$ cat config.mk
export PLATFORM = ihp-sg13g2
export DESIGN_NAME = exec_wb_stage
export DESIGN_NICKNAME = d
export VERILOG_FILES = /design/src/rtl/exec_wb_stage_pkg.sv /design/src/rtl/exec_wb_stage_seq_mul.sv /design/src/rtl/exec_wb_stage.sv
export SDC_FILE = /design/constraint.sdc
export NUM_CORES = 1
export LEC_CHECK = 0
export ABC_CLOCK_PERIOD_IN_PS = 3400
export BUFFER_PORTS_ARGS = -buffer_cell sg13g2_buf_4
export CAP_MARGIN = 15
export CORE_MARGIN = 20
export CORE_UTILIZATION = 55
export CTS_CLUSTER_DIAMETER = 120
export CTS_CLUSTER_SIZE = 7
export DETAILED_ROUTE_END_ITERATION = 16
export PLACE_DENSITY_LB_ADDON = 0.3
export SETUP_SLACK_MARGIN = 0.02
export SYNTH_ARGS = -nofsm -noshare
export SYNTH_HDL_FRONTEND = slang
export SYNTH_HIERARCHICAL = 1
export SYNTH_SLANG_ARGS = --single-unit
$ cat constraint.sdc
create_clock -name clk_i -period 3.4 [get_ports clk_i]
set_clock_uncertainty 0.15 [all_clocks]
set_input_delay 0 -clock clk_i [delete_from_list [all_inputs] [get_ports clk_i]]
set_output_delay 0 -clock clk_i [all_outputs]
set_load 0.02 [all_outputs]
$ cat src/rtl/exec_wb_stage_pkg.sv
// Shared opcode and state encodings for the execute/writeback stage.
// Also holds the helper that says which opcodes produce a register write.
package exec_wb_stage_pkg;

    localparam int EXEC_DATA_W = 8;
    localparam int EXEC_ADDR_W = 4;

    typedef enum logic [3:0] {
        OP_NOP = 4'd0,
        OP_ADD = 4'd1,
        OP_SUB = 4'd2,
        OP_AND = 4'd3,
        OP_OR  = 4'd4,
        OP_XOR = 4'd5,
        OP_SHL = 4'd6,
        OP_SHR = 4'd7,
        OP_LDI = 4'd8,
        OP_CMP = 4'd9,
        OP_MUL = 4'd10
    } op_e;

    typedef enum logic {
        ST_IDLE = 1'b0,
        ST_MUL  = 1'b1
    } state_e;

    function automatic logic op_writes(input logic [3:0] op);
        return op inside {OP_ADD, OP_SUB, OP_AND, OP_OR, OP_XOR,
                          OP_SHL, OP_SHR, OP_LDI, OP_MUL};
    endfunction

endpackage

$ cat src/rtl/exec_wb_stage_seq_mul.sv
// Start/done shift-add multiplier, W x W -> 2W, one partial product per clock.
// done_o is high during the last step; product_o is valid in that same cycle.
module seq_mul #(
    parameter int W = 8
) (
    input  logic           clk_i,
    input  logic           rst_ni,
    input  logic           start_i,
    input  logic [W-1:0]   a_i,
    input  logic [W-1:0]   b_i,
    output logic           done_o,
    output logic [2*W-1:0] product_o
);
    localparam int CNT_W = $clog2(W);

    logic [2*W-1:0] mcand_q, acc_q, acc_d;
    logic [W-1:0]   mplier_q;
    logic [CNT_W-1:0] cnt_q;
    logic           run_q;

    always_comb begin
        acc_d     = acc_q + (mplier_q[0] ? mcand_q : '0);
        done_o    = run_q && (cnt_q == CNT_W'(W - 1));
        product_o = acc_d;
    end

    always_ff @(posedge clk_i or negedge rst_ni) begin
        if (!rst_ni) begin
            mcand_q  <= '0;
            acc_q    <= '0;
            mplier_q <= '0;
            cnt_q    <= '0;
            run_q    <= 1'b0;
        end else if (start_i) begin
            mcand_q  <= {{W{1'b0}}, a_i};
            mplier_q <= b_i;
            acc_q    <= '0;
            cnt_q    <= '0;
            run_q    <= 1'b1;
        end else if (run_q) begin
            acc_q    <= acc_d;
            mcand_q  <= mcand_q << 1;
            mplier_q <= mplier_q >> 1;
            cnt_q    <= cnt_q + 1'b1;
            if (done_o) begin
                run_q <= 1'b0;
            end
        end
    end

endmodule

$ cat src/rtl/exec_wb_stage.sv
// Execute/writeback stage: bypassed operand fetch, 1-cycle ALU, iterative MUL,
// and a single registered write port (wa/wd/we) plus Z/C flags toward reg_file.
module exec_wb_stage
    import exec_wb_stage_pkg::*;
#(
    parameter int DATA_W = EXEC_DATA_W,
    parameter int ADDR_W = EXEC_ADDR_W
) (
    input  logic              clk_i,
    input  logic              rst_ni,
    input  logic              in_valid_i,
    output logic              in_ready_o,
    input  logic [3:0]        op_i,
    input  logic [ADDR_W-1:0] dst_i,
    input  logic [ADDR_W-1:0] src_a_i,
    input  logic [ADDR_W-1:0] src_b_i,
    input  logic [DATA_W-1:0] imm_i,
    output logic [ADDR_W-1:0] ra_o,
    output logic [ADDR_W-1:0] rb_o,
    input  logic [DATA_W-1:0] read_a_i,
    input  logic [DATA_W-1:0] read_b_i,
    output logic [ADDR_W-1:0] wa_o,
    output logic [DATA_W-1:0] wd_o,
    output logic              we_o,
    output logic              flag_z_o,
    output logic              flag_c_o,
    output logic              busy_o
);
    state_e              state_q;
    logic                we_q, flag_z_q, flag_c_q;
    logic [ADDR_W-1:0]   wa_q, mul_dst_q;
    logic [DATA_W-1:0]   wd_q;
    logic [DATA_W-1:0]   opnd_a, opnd_b, alu_res_d;
    logic [DATA_W:0]     sum, diff;
    logic                alu_c_d, alu_upd_d, alu_wr_d;
    logic                accept, mul_start, mul_done;
    logic [2*DATA_W-1:0] product;

    assign ra_o       = src_a_i;
    assign rb_o       = src_b_i;
    assign in_ready_o = (state_q == ST_IDLE);
    assign busy_o     = (state_q == ST_MUL);
    assign we_o       = we_q;
    assign wa_o       = wa_q;
    assign wd_o       = wd_q;
    assign flag_z_o   = flag_z_q;
    assign flag_c_o   = flag_c_q;

    assign accept    = in_valid_i && (state_q == ST_IDLE);
    assign mul_start = accept && (op_i == OP_MUL);

    always_comb begin
        // The write in flight has not reached reg_file yet, so forward it.
        opnd_a = (we_q && (wa_q == src_a_i)) ? wd_q : read_a_i;
        opnd_b = (we_q && (wa_q == src_b_i)) ? wd_q : read_b_i;
        sum    = {1'b0, opnd_a} + {1'b0, opnd_b};
        diff   = {1'b0, opnd_a} - {1'b0, opnd_b};

        alu_res_d = '0;
        alu_c_d   = 1'b0;
        alu_upd_d = 1'b1;
        case (op_i)
            OP_ADD: begin
                alu_res_d = sum[DATA_W-1:0];
                alu_c_d   = sum[DATA_W];
            end
            OP_SUB, OP_CMP: begin
                alu_res_d = diff[DATA_W-1:0];
                alu_c_d   = diff[DATA_W];
            end
            OP_AND: alu_res_d = opnd_a & opnd_b;
            OP_OR:  alu_res_d = opnd_a | opnd_b;
            OP_XOR: alu_res_d = opnd_a ^ opnd_b;
            OP_SHL: begin
                alu_res_d = {opnd_a[DATA_W-2:0], 1'b0};
                alu_c_d   = opnd_a[DATA_W-1];
            end
            OP_SHR: begin
                alu_res_d = {1'b0, opnd_a[DATA_W-1:1]};
                alu_c_d   = opnd_a[0];
            end
            OP_LDI: alu_res_d = imm_i;
            default: alu_upd_d = 1'b0;
        endcase
        alu_wr_d = alu_upd_d && op_writes(op_i);
    end

    always_ff @(posedge clk_i or negedge rst_ni) begin
        if (!rst_ni) begin
            state_q   <= ST_IDLE;
            we_q      <= 1'b0;
            wa_q      <= '0;
            wd_q      <= '0;
            flag_z_q  <= 1'b0;
            flag_c_q  <= 1'b0;
            mul_dst_q <= '0;
        end else begin
            we_q <= 1'b0;
            case (state_q)
                ST_IDLE: begin
                    if (mul_start) begin
                        state_q   <= ST_MUL;
                        mul_dst_q <= dst_i;
                    end else if (accept && alu_upd_d) begin
                        flag_z_q <= (alu_res_d == '0);
                        flag_c_q <= alu_c_d;
                        if (alu_wr_d) begin
                            we_q <= 1'b1;
                            wa_q <= dst_i;
                            wd_q <= alu_res_d;
                        end
                    end
                end
                ST_MUL: begin
                    if (mul_done) begin
                        state_q  <= ST_IDLE;
                        we_q     <= 1'b1;
                        wa_q     <= mul_dst_q;
                        wd_q     <= product[DATA_W-1:0];
                        flag_z_q <= (product[DATA_W-1:0] == '0);
                        flag_c_q <= |product[2*DATA_W-1:DATA_W];
                    end
                end
                default: state_q <= ST_IDLE;
            endcase
        end
    end

    seq_mul #(.W(DATA_W)) u_mul (
        .clk_i     (clk_i),
        .rst_ni    (rst_ni),
        .start_i   (mul_start),
        .a_i       (opnd_a),
        .b_i       (opnd_b),
        .done_o    (mul_done),
        .product_o (product)
    );

endmodule

; Word level (Yosys, flattened, before mapping)
; Index checks and enable logic that the tools add are counted.
[totals]
register_bits = 64
latch_bits = 0
ram_bits = 0
mem_bits_ro = 0
input_bits = 43
out_inout_bits = 25
wordCells = 96
n_memories = 0
[op_classes]
add_sub_neg = 4
mul = 0
div = 0
order_cmp = 0
eq_ne = 17
shifts = 0
mux = 42
bitwise = 4
n_reduce_logical = 17
[op_table]
columns = cell, count
row1 = 16-bit two-way mux, 5
row2 = 8-bit two-way mux, 8
row3 = 8-bit one-hot mux with 8 select lines, 1
row4 = 16-bit adder, 1
row5 = "4-bit by 3-bit == test with 1-bit output, second input constant", 4
row6 = 8-bit zero test, 2
row7 = 4-bit two-way mux, 4
row8 = 8-bit one-hot mux with 2 select lines, 1
row9 = 1-bit two-way mux, 15
row10 = "4-bit == test, second input constant", 3
row11 = 8-bit by 8-bit adder with 9-bit output, 1
row12 = 9-bit nonzero test, 1
row13 = 9-bit OR reduction, 1
row14 = 8-bit by 8-bit subtractor with 9-bit output, 1
row15 = 8-bit bitwise AND, 1
row16 = "4-bit by 2-bit == test with 1-bit output, second input constant", 2
row17 = 4-bit == test, 2
row18 = 8-bit OR, 1
row19 = 1-bit one-hot mux with 2 select lines, 4
row20 = 4-bit one-hot mux with 2 select lines, 1
row21 = 8-bit OR reduction, 1
row22 = 8-bit bitwise XOR, 1
row23 = 1-bit logical AND, 7
row24 = 3-bit two-way mux, 2
row25 = other kinds (12), 14

; Depth between registers and ports, before layout
; Gate-level depths: netlist of run 1.
[depth]
depth_word = 9
mapped_depth = 19
depth_no_buf = 16

; Modules after synthesis
; The synthesis of run 1 kept the hierarchy.
[modules_own_cells]
columns = module, instances, cells_per_inst, area_each_um2, seq_area_each_um2
row1 = seq_mul, 1, 434, 5880.1, 2155.5
row2 = exec_wb_stage, 1, 415, 4943.9, 979.8

; Worst setup path after synthesis of run 1
; Ideal clock, no wire load.
[synth_timing]
path_kind = register to register
startpoint = register u_mul.acc_q[4]
endpoint = register flag_c_q, in the netlist flag_c_o
setup_ns = 0.125
t_arrival_ns = 2.036
t_required_ns = 3.125
path_slack_ns = 1.089
path_stages_with_launch = 19
n_path_buf = 3
synth_period_minus_slack_ns = 2.311
cell_sequence = dfrbpq_1 > buf_8 > nand2_2 > a221oi_1 > nand2_2 > o21ai_1 > nand4_1 > nand3_1 > buf_4 > a21o_1 > buf_8 > nor3_1 > xnor2_1 > xnor2_1 > nor4_1 > nand4_1 > o21ai_1 > or4_1 > nand3_1
[synth_between]
elab_chain_cells = 4
[synth_lines]
columns = item, line_no
row1 = "start, declared", exec_wb_stage_seq_mul.sv:16  ; logic [2*W-1:0] mcand_q, acc_q, acc_d;
row2 = "start signal, assigned", exec_wb_stage_seq_mul.sv:30  ; acc_q <= '0;
row3 = "start signal, assigned", exec_wb_stage_seq_mul.sv:37  ; acc_q <= '0;
row4 = "start signal, assigned", exec_wb_stage_seq_mul.sv:41  ; acc_q <= acc_d;
row5 = 16-bit adder, exec_wb_stage_seq_mul.sv:22  ; acc_d = acc_q + (mplier_q[0] ? mcand_q : '0);
row6 = net product[15], exec_wb_stage.sv:37  ; logic [2*DATA_W-1:0] product;
row7 = 8-bit OR reduction, exec_wb_stage.sv:121  ; flag_c_q <= |product[2*DATA_W-1:DATA_W];
row8 = 1-bit two-way mux, exec_wb_stage.sv:115  ; if (mul_done) begin
row9 = 1-bit one-hot mux with 2 select lines, exec_wb_stage.sv:99  ; case (state_q)
row10 = "end signal, assigned", exec_wb_stage.sv:106  ; flag_c_q <= alu_c_d;
row11 = "end signal, assigned", exec_wb_stage.sv:121
row12 = "end, declared", exec_wb_stage.sv:30  ; logic we_q, flag_z_q, flag_c_q;
; The timed path passes the listed nets, and every way through them passes these cells. The select of a mux whose other input is x is not followed.
; A chain may end at the register's enable or synchronous reset.

; Worst setup path in the final report of run 1
[layout_timing]
startpoint = register wa_q[3], in the netlist wa_o[3]
endpoint = register flag_z_q, in the netlist flag_z_o
[layout_between]
elab_chain_cells = 9
elab_cells_between_ends = 16
cone_classes = 2 x add/sub / 2 x eq/ne / 6 x mux / 3 x bitwise / 3 x reduce/logical
[layout_lines]
columns = item, line_no
row1 = "start, declared", exec_wb_stage.sv:31  ; logic [ADDR_W-1:0] wa_q, mul_dst_q;
row2 = "start signal, assigned", exec_wb_stage.sv:109  ; wa_q <= dst_i;
row3 = "start signal, assigned", exec_wb_stage.sv:118  ; wa_q <= mul_dst_q;
row4 = "4-bit == test, on equally long branches", "exec_wb_stage.sv:54, exec_wb_stage.sv:55"
row5 = "1-bit logical AND, on equally long branches", "exec_wb_stage.sv:54, exec_wb_stage.sv:55"
row6 = "8-bit two-way mux, on equally long branches", "exec_wb_stage.sv:54, exec_wb_stage.sv:55"
row7 = "8-bit by 8-bit subtractor with 9-bit output, or another cell as far along", exec_wb_stage.sv:57  ; diff = {1'b0, opnd_a} - {1'b0, opnd_b};
row8 = 8-bit one-hot mux with 8 select lines (*), exec_wb_stage.sv:62  ; case (op_i)
row9 = 8-bit zero test (*), exec_wb_stage.sv:105  ; flag_z_q <= (alu_res_d == '0);
row10 = 1-bit two-way mux (*), exec_wb_stage.sv:104  ; end else if (accept && alu_upd_d) begin
row11 = 1-bit two-way mux (*), exec_wb_stage.sv:101  ; if (mul_start) begin
row12 = 1-bit one-hot mux with 2 select lines (*), exec_wb_stage.sv:99
row13 = "end signal, assigned", exec_wb_stage.sv:105
row14 = "end signal, assigned", exec_wb_stage.sv:120  ; flag_z_q <= (product[DATA_W-1:0] == '0);
row15 = "end, declared", exec_wb_stage.sv:30
; Every way passes the cells marked *; elsewhere a longest branch is shown, timed or not. The select of a mux whose other input is x is not followed.

==> results.sh, run 1 <==
export IMPL_hold_start="src_b_i[3]"
export IMPL_max_slew_margin=0.7393
export IMPL_startpoint_type="flop"
export IMPL_antenna_found_initial=0
export IMPL_cts_path_max_buffers=2
export IMPL_cts_buffers=17
export IMPL_hold_path_class="in2out"
export IMPL_clkTransAtPathRegs_ns=0.03
export IMPL_drtPass1Iterations=5
export IMPL_r2r_setup_slack_ns=0.23
export IMPL_arrival_ns=3.18
export IMPL_violations="negative hold slack, max-fanout violations"
export IMPL_syn_inst=849
export IMPL_start_util=0.5695
export IMPL_whs_endpoint="rb_o[3]"
export IMPL_grt_max_degree=17
export IMPL_worstSetupEndpointType="flop"
export IMPL_rsz0062_at_grt="no"
export IMPL_timing_fmax_mhz=315.3
export IMPL_drv_fanout=1
export IMPL_fin_setup_tns_ns=0
export IMPL_synth_top_cells_by_area="dfrbpq_1, nand2_1, o21ai_1"
export IMPL_drt_metal2_wl_microns=13330
export IMPL_drc=0
export IMPL_whs_path_depth=2
export IMPL_worst_pin_slew_ns=0.6537
export IMPL_path_class="reg2reg"
export IMPL_period_minus_slack_ns=3.171
export IMPL_grt_usage=0.1059
export IMPL_ys_dominant_reg_cell="dfrbpq_1"
export IMPL_cts_resized=0
export IMPL_period_share=0.9327
export IMPL_leakage_nw=484.7
export IMPL_postCtsSetupRepairBufs=0
export IMPL_die_h_microns=180.3
export IMPL_cap_violations=0
export IMPL_whs_ns=-0.002635
export IMPL_wl_metal4_microns=1673
export IMPL_nets=983
export IMPL_cp_max_fo=7
export IMPL_synth_top_area_frac=0.2897
export IMPL_gp_congestion=0.5623
export IMPL_r2r_worst_path_cells=14
export IMPL_diodes=0
export IMPL_final_common_cell="nand2_1"
export IMPL_synth_seq_cells=64
export IMPL_final_hold_violation_count=1
export IMPL_h_tree_depth=4
export IMPL_core_sq_um=19010
export IMPL_ant_nets=0
export IMPL_cts_tree="done"
export IMPL_grt_pass1_wl_microns=40490
export IMPL_grt_overflow_total=0
export IMPL_finalMaxSlewViolations=0
export IMPL_nWellTaps=0
export IMPL_seq_area_frac_synth=0.2897
export IMPL_synth_fp_nets=892
export IMPL_design_area_sq_um=12710
export IMPL_finalPower_w=0.004230
export IMPL_drt_total_wl_microns=25610
export IMPL_irDropWorstVdd_mv=17.69
export IMPL_setup_violations_final=0
export IMPL_wl_per_cell_microns=27.31
export IMPL_r2r_end="flag_z_o$_DFFE_PN0P_"
export IMPL_post_synth_top_area_cell="dfrbpq_1"
export IMPL_root_buffer="buf_8"
export IMPL_port_buffers=67
export IMPL_die_w_microns=180.3
export IMPL_ys_types=35
export IMPL_ioPinCount=68
export IMPL_grt_pass1_vias=6107
export IMPL_timing_rr_start="wa_o[3]$_DFFE_PN0P_"
export IMPL_ys_warn_count=4
export IMPL_clk_insertion_delay_late_ns=0.30
export IMPL_area_delta_synth_final_pct=17.40
export IMPL_final_cell_mix="nand2_1, o21ai_1, buf_4"
export IMPL_hpwl_microns=20230
export IMPL_dieArea_sq_um=32500
export IMPL_drtIter0Drc=621
export IMPL_dpl_cell_area_sq_um=11550
export IMPL_avgSynthCellArea_sq_um=12.75
export IMPL_wl_metal3_microns=10610
export IMPL_required_ns=3.41
export IMPL_vias=6363
export IMPL_layout_drive_gt1_share=0.09808
export IMPL_outcome="finished, violations left"
export IMPL_vias_per_cell=6.784
export IMPL_cts_sinks=64
export IMPL_synthesis_area_sq_um=10820
export IMPL_p_per_area_nw_per_um2=332.9
export IMPL_rows=36
## flip-flops by register name, indices dropped and copies added (netlist names), 3 cells and up
signal          cells
u_mul/acc_q        16
u_mul/mcand_q      16
u_mul/mplier_q      8
wd_o                8
mul_dst_q           4
wa_o                4
u_mul/cnt_q         3
## worst max-delay path by stage
stage,from,to
floorplan,u_mul/acc_q[4]$_DFFE_PN0P_,flag_c_o$_DFFE_PN0P_
global placement,u_mul/mplier_q[0]$_DFFE_PN0P_,flag_c_o$_DFFE_PN0P_
detailed placement,wa_o[3]$_DFFE_PN0P_,flag_z_o$_DFFE_PN0P_
CTS,wa_o[3]$_DFFE_PN0P_,flag_z_o$_DFFE_PN0P_
global route,wa_o[3]$_DFFE_PN0P_,flag_z_o$_DFFE_PN0P_
finish,wa_o[3]$_DFFE_PN0P_,flag_z_o$_DFFE_PN0P_
## timing repair
item / CTS / global route
hold buffers: 25 / 0
hold endpoints to repair: 33 / 0
setup endpoints to repair: 0 / 1
## where the power goes
group / switching, W / internal, W / total [W]
combinational: 0.000929 / 0.000736 / 0.00167
clock: 0.000272 / 0.000703 / 0.000976
sequential: 0.000234 / 0.00135 / 0.00159
total: 0.00144 / 0.00279 / 0.00423
## cell usage after synthesis, types with 3 or more instances
master    count
nor3_1       18
nand2_1     105
a21o_1       18
mux2_1       31
buf_2         7
a21oi_1      65
and2_1       46
nor4_1        9
a221oi_1     26
nand2_2       3
or4_1         5
xnor2_1      37
and4_1        8
a22oi_1      18
or2_1         8
dfrbpq_1     64
or3_1         4
nand3_1      39
o21ai_1      76
inv_1        29
and3_1        3
nor2b_1      10
nand4_1      18
xor2_1       23
buf_1        71
nand3b_1      5
nand2b_1     27
nor2_1       65
buf_8         5
## worst max-delay path, cell delays in order, from the launching register on
cell	delay, ns
dfrbpq_1	0.24
xnor2_1	0.13
nand4_1	0.26
nor2_1	0.41
mux2_1	0.29
buf_1	0.13
buf_1	0.16
xor2_1	0.16
nand3_1	0.08
a21oi_1	0.08
a221oi_1	0.14
and4_1	0.22
nand4_1	0.10
dlygate4sd3_1	0.41
o21ai_1	0.09
## cells by family (layout without fill, tap and decap cells)
| group | count (synthesis) | after routing | share of synthesized area |
|---|---|---|---|
| simple gates | 376 | 376 | 0.3031 |
| compound gates | 204 | 204 | 0.1935 |
| buf+inv | 114 | 203 | 0.08130 |
| flops | 64 | 64 | 0.2897 |
| xor+xnor | 60 | 60 | 0.08046 |
| mux | 31 | 31 | 0.05196 |
## stage by stage
step / setup slack, ns / cells / utilization
2_1_floorplan: 1.089 / 849 / -
6_report: 0.2288 / 938 / 0.6686
3_3_place_gp: 0.8524 / 896 / 0.6077
5_1_grt: 0.02024 / 938 / 0.6686
3_5_place_dp: 0.6654 / 896 / 0.6077
4_1_cts: 0.2764 / 938 / 0.6686
## layer usage
layer	GRT usage	part of all wire	up-vias
Metal4	0.003429	0.065	0
Metal3	0.1528	0.41	295
Metal2	0.2834	0.52	2909
Metal5	0	0	-
Metal1	-	-	3159
## area by class of cell
| type | count | area (sq um) |
|---|---|---|
| flip-flops and latches | 64 | 3135 |
| fillers | 962 | 6300 |
| clock buffers | 17 | 749.3 |
| inverters | 30 | 168.7 |
| repair buffers | 156 | 1845 |
| multi-input cells | 671 | 6809 |
No activity file was read; power rests on OpenSTA's default activity.
==> run 2: changes to the inputs <==
CORE_UTILIZATION = 65   (was 55)
==> results.sh, run 2 (synthesis results as in run 1) <==
export IMPL_grt_max_degree=17
export IMPL_cts_sinks=64
export IMPL_die_w_microns=169.1
export IMPL_timing_fmax_mhz=308.6
export IMPL_arrival_ns=3.30
export IMPL_die_h_microns=169.1
export IMPL_drtPass1Iterations=5
export IMPL_hold_start="read_b_i[0]"
export IMPL_root_buffer="buf_4"
export IMPL_dieArea_sq_um=28580
export IMPL_drc=0
export IMPL_multi_input_area_sq_um=6817
export IMPL_worstSetupEndpointType="flop"
export IMPL_port_buffers=67
export IMPL_final_common_cell="nand2_1"
export IMPL_nWellTaps=0
export IMPL_area_delta_synth_final_pct=17.80
export IMPL_r2r_setup_slack_ns=0.16
export IMPL_grt_pass1_wl_microns=39800
export IMPL_wl_per_cell_microns=26.22
export IMPL_r2r_end="flag_z_o$_DFFE_PN0P_"
export IMPL_cts_tree="done"
export IMPL_fillers=663
export IMPL_clk_insertion_delay_late_ns=0.34
export IMPL_dpl_cell_area_sq_um=11540
export IMPL_grt_overflow_total=0
export IMPL_leakage_nw=304.0
export IMPL_drtIter0Drc=687
export IMPL_whs_endpoint="u_mul/mplier_q[0]$_DFFE_PN0P_"
export IMPL_cts_buffers=17
export IMPL_rows=33
export IMPL_cp_max_fo=8
export IMPL_final_hold_violation_count=0
export IMPL_vias=6767
export IMPL_period_share=0.9532
export IMPL_design_area_sq_um=12750
export IMPL_timing_rr_start="wa_o[1]$_DFFE_PN0P_"
export IMPL_seqCellArea_sq_um=3135
export IMPL_ant_nets=0
export IMPL_final_cell_mix="nand2_1, buf_1, o21ai_1"
export IMPL_clkTransAtPathRegs_ns=0.03
export IMPL_period_minus_slack_ns=3.241
export IMPL_vias_per_cell=6.976
export IMPL_worst_pin_slew_ns=0.5252
export IMPL_drv_fanout=1
export IMPL_start_util=0.6746
export IMPL_layout_drive_gt1_share=0.1000
export IMPL_p_per_area_nw_per_um2=303.2
export IMPL_hold_path_class="in2reg"
export IMPL_hpwl_microns=19030
export IMPL_ioPinCount=68
export IMPL_path_class="reg2reg"
export IMPL_drt_total_wl_microns=25430
export IMPL_grt_usage=0.1192
export IMPL_nets=1015
export IMPL_violations="max-fanout violations"
export IMPL_required_ns=3.46
export IMPL_antenna_found_initial=0
export IMPL_whs_path_depth=6
export IMPL_reg_largest_list="u_mul/acc_q: 16 flops, u_mul/mcand_q: 16 flops"
export IMPL_whs_ns=0.04652
export IMPL_max_slew_margin=0.7905
export IMPL_startpoint_type="flop"
export IMPL_setup_violations_final=0
export IMPL_fin_setup_tns_ns=0
export IMPL_diodes=0
export IMPL_grt_pass1_vias=6108
export IMPL_outcome="finished, violations left"
export IMPL_h_tree_depth=4
export IMPL_irDropWorstVdd_mv=6.742
export IMPL_cts_path_max_buffers=2
export IMPL_r2r_worst_path_cells=14
export IMPL_cap_violations=0
export IMPL_core_sq_um=16050
export IMPL_finalMaxSlewViolations=0
export IMPL_gp_congestion=0.5413
==> run 2: cell count changes in the layout (fill, tap and decap cells not counted) <==
cell           change
nor2_1             -2
buf_1             +13
buf_8             +15
buf_2              +1
buf_16            -16
dlygate4sd3_1     +16
buf_4              +3
nor2_2             +2
==> run 2: through the flow <==
step | utilization | setup slack, ns | power (W) | std cells
2_1_floorplan | - | 1.089 | 0.002819 | 849
3_3_place_gp | 0.7194 | 0.7496 | 0.003139 | 895
3_5_place_dp | 0.7194 | 0.6508 | 0.003199 | 895
4_1_cts | 0.7855 | 0.07322 | 0.003818 | 953
5_1_grt | 0.7947 | -0.01596 | 0.004092 | 970
6_report | 0.7947 | 0.1592 | 0.003866 | 970
==> run 2: worst max-delay path: stages (launching register included) <==
cell and delay [ns]:
dfrbpq_1 0.25, xor2_1 0.14, or3_1 0.24, nor2_2 0.18, mux2_1 0.26, buf_1 0.18, xor2_1 0.20, nand2_1 0.10
o21ai_1 0.08, and2_1 0.10, nor4_1 0.21, dlygate4sd3_1 0.45, nand4_1 0.10, dlygate4sd3_1 0.40, o21ai_1 0.09
==> run 2: worst max-delay path by stage <==
stage	slack, ns	depth (start not counted)	from	to
floorplan	1.09	18	u_mul/acc_q[4]$_DFFE_PN0P_	flag_c_o$_DFFE_PN0P_
global route	-0.02	14	wa_o[0]$_DFFE_PN0P_	flag_z_o$_DFFE_PN0P_
global placement	0.75	17	u_mul/mplier_q[0]$_DFFE_PN0P_	flag_c_o$_DFFE_PN0P_
CTS	0.07	14	wa_o[3]$_DFFE_PN0P_	flag_z_o$_DFFE_PN0P_
detailed placement	0.65	16	u_mul/mplier_q[0]$_DFFE_PN0P_	flag_c_o$_DFFE_PN0P_
finish	0.16	14	wa_o[1]$_DFFE_PN0P_	flag_z_o$_DFFE_PN0P_
==> run 2: layout make-up <==
class / instances / share of cell area
Timing Repair Buffer: 188 / 0.1756
Clock buffer: 17 / 0.03073
Multi-Input combinational cell: 671 / 0.5346
Sequential cell: 64 / 0.2459
Inverter: 30 / 0.01323
==> run 2: where the power goes <==
part	internal, W	switching, W
logic	0.000764	0.000973
registers	0.00135	0.000212
clock network	0.000354	0.000209
==> run 2: per-layer routing <==
metal | track usage | up-vias | wire length, microns
Metal5 | 0 | - | 5
Metal4 | 0.005944 | 6 | 2457
Metal3 | 0.1546 | 468 | 9553
Metal2 | 0.3406 | 3080 | 13420
Metal1 | - | 3213 | -
==> run 2: repair_timing <==
action	4_1_cts	5_1_grt
setup endpoints to repair	0	2
hold buffers	41	0
endpoints found under the hold margin	54	0
setup buffers	0	17
resized for setup	0	3
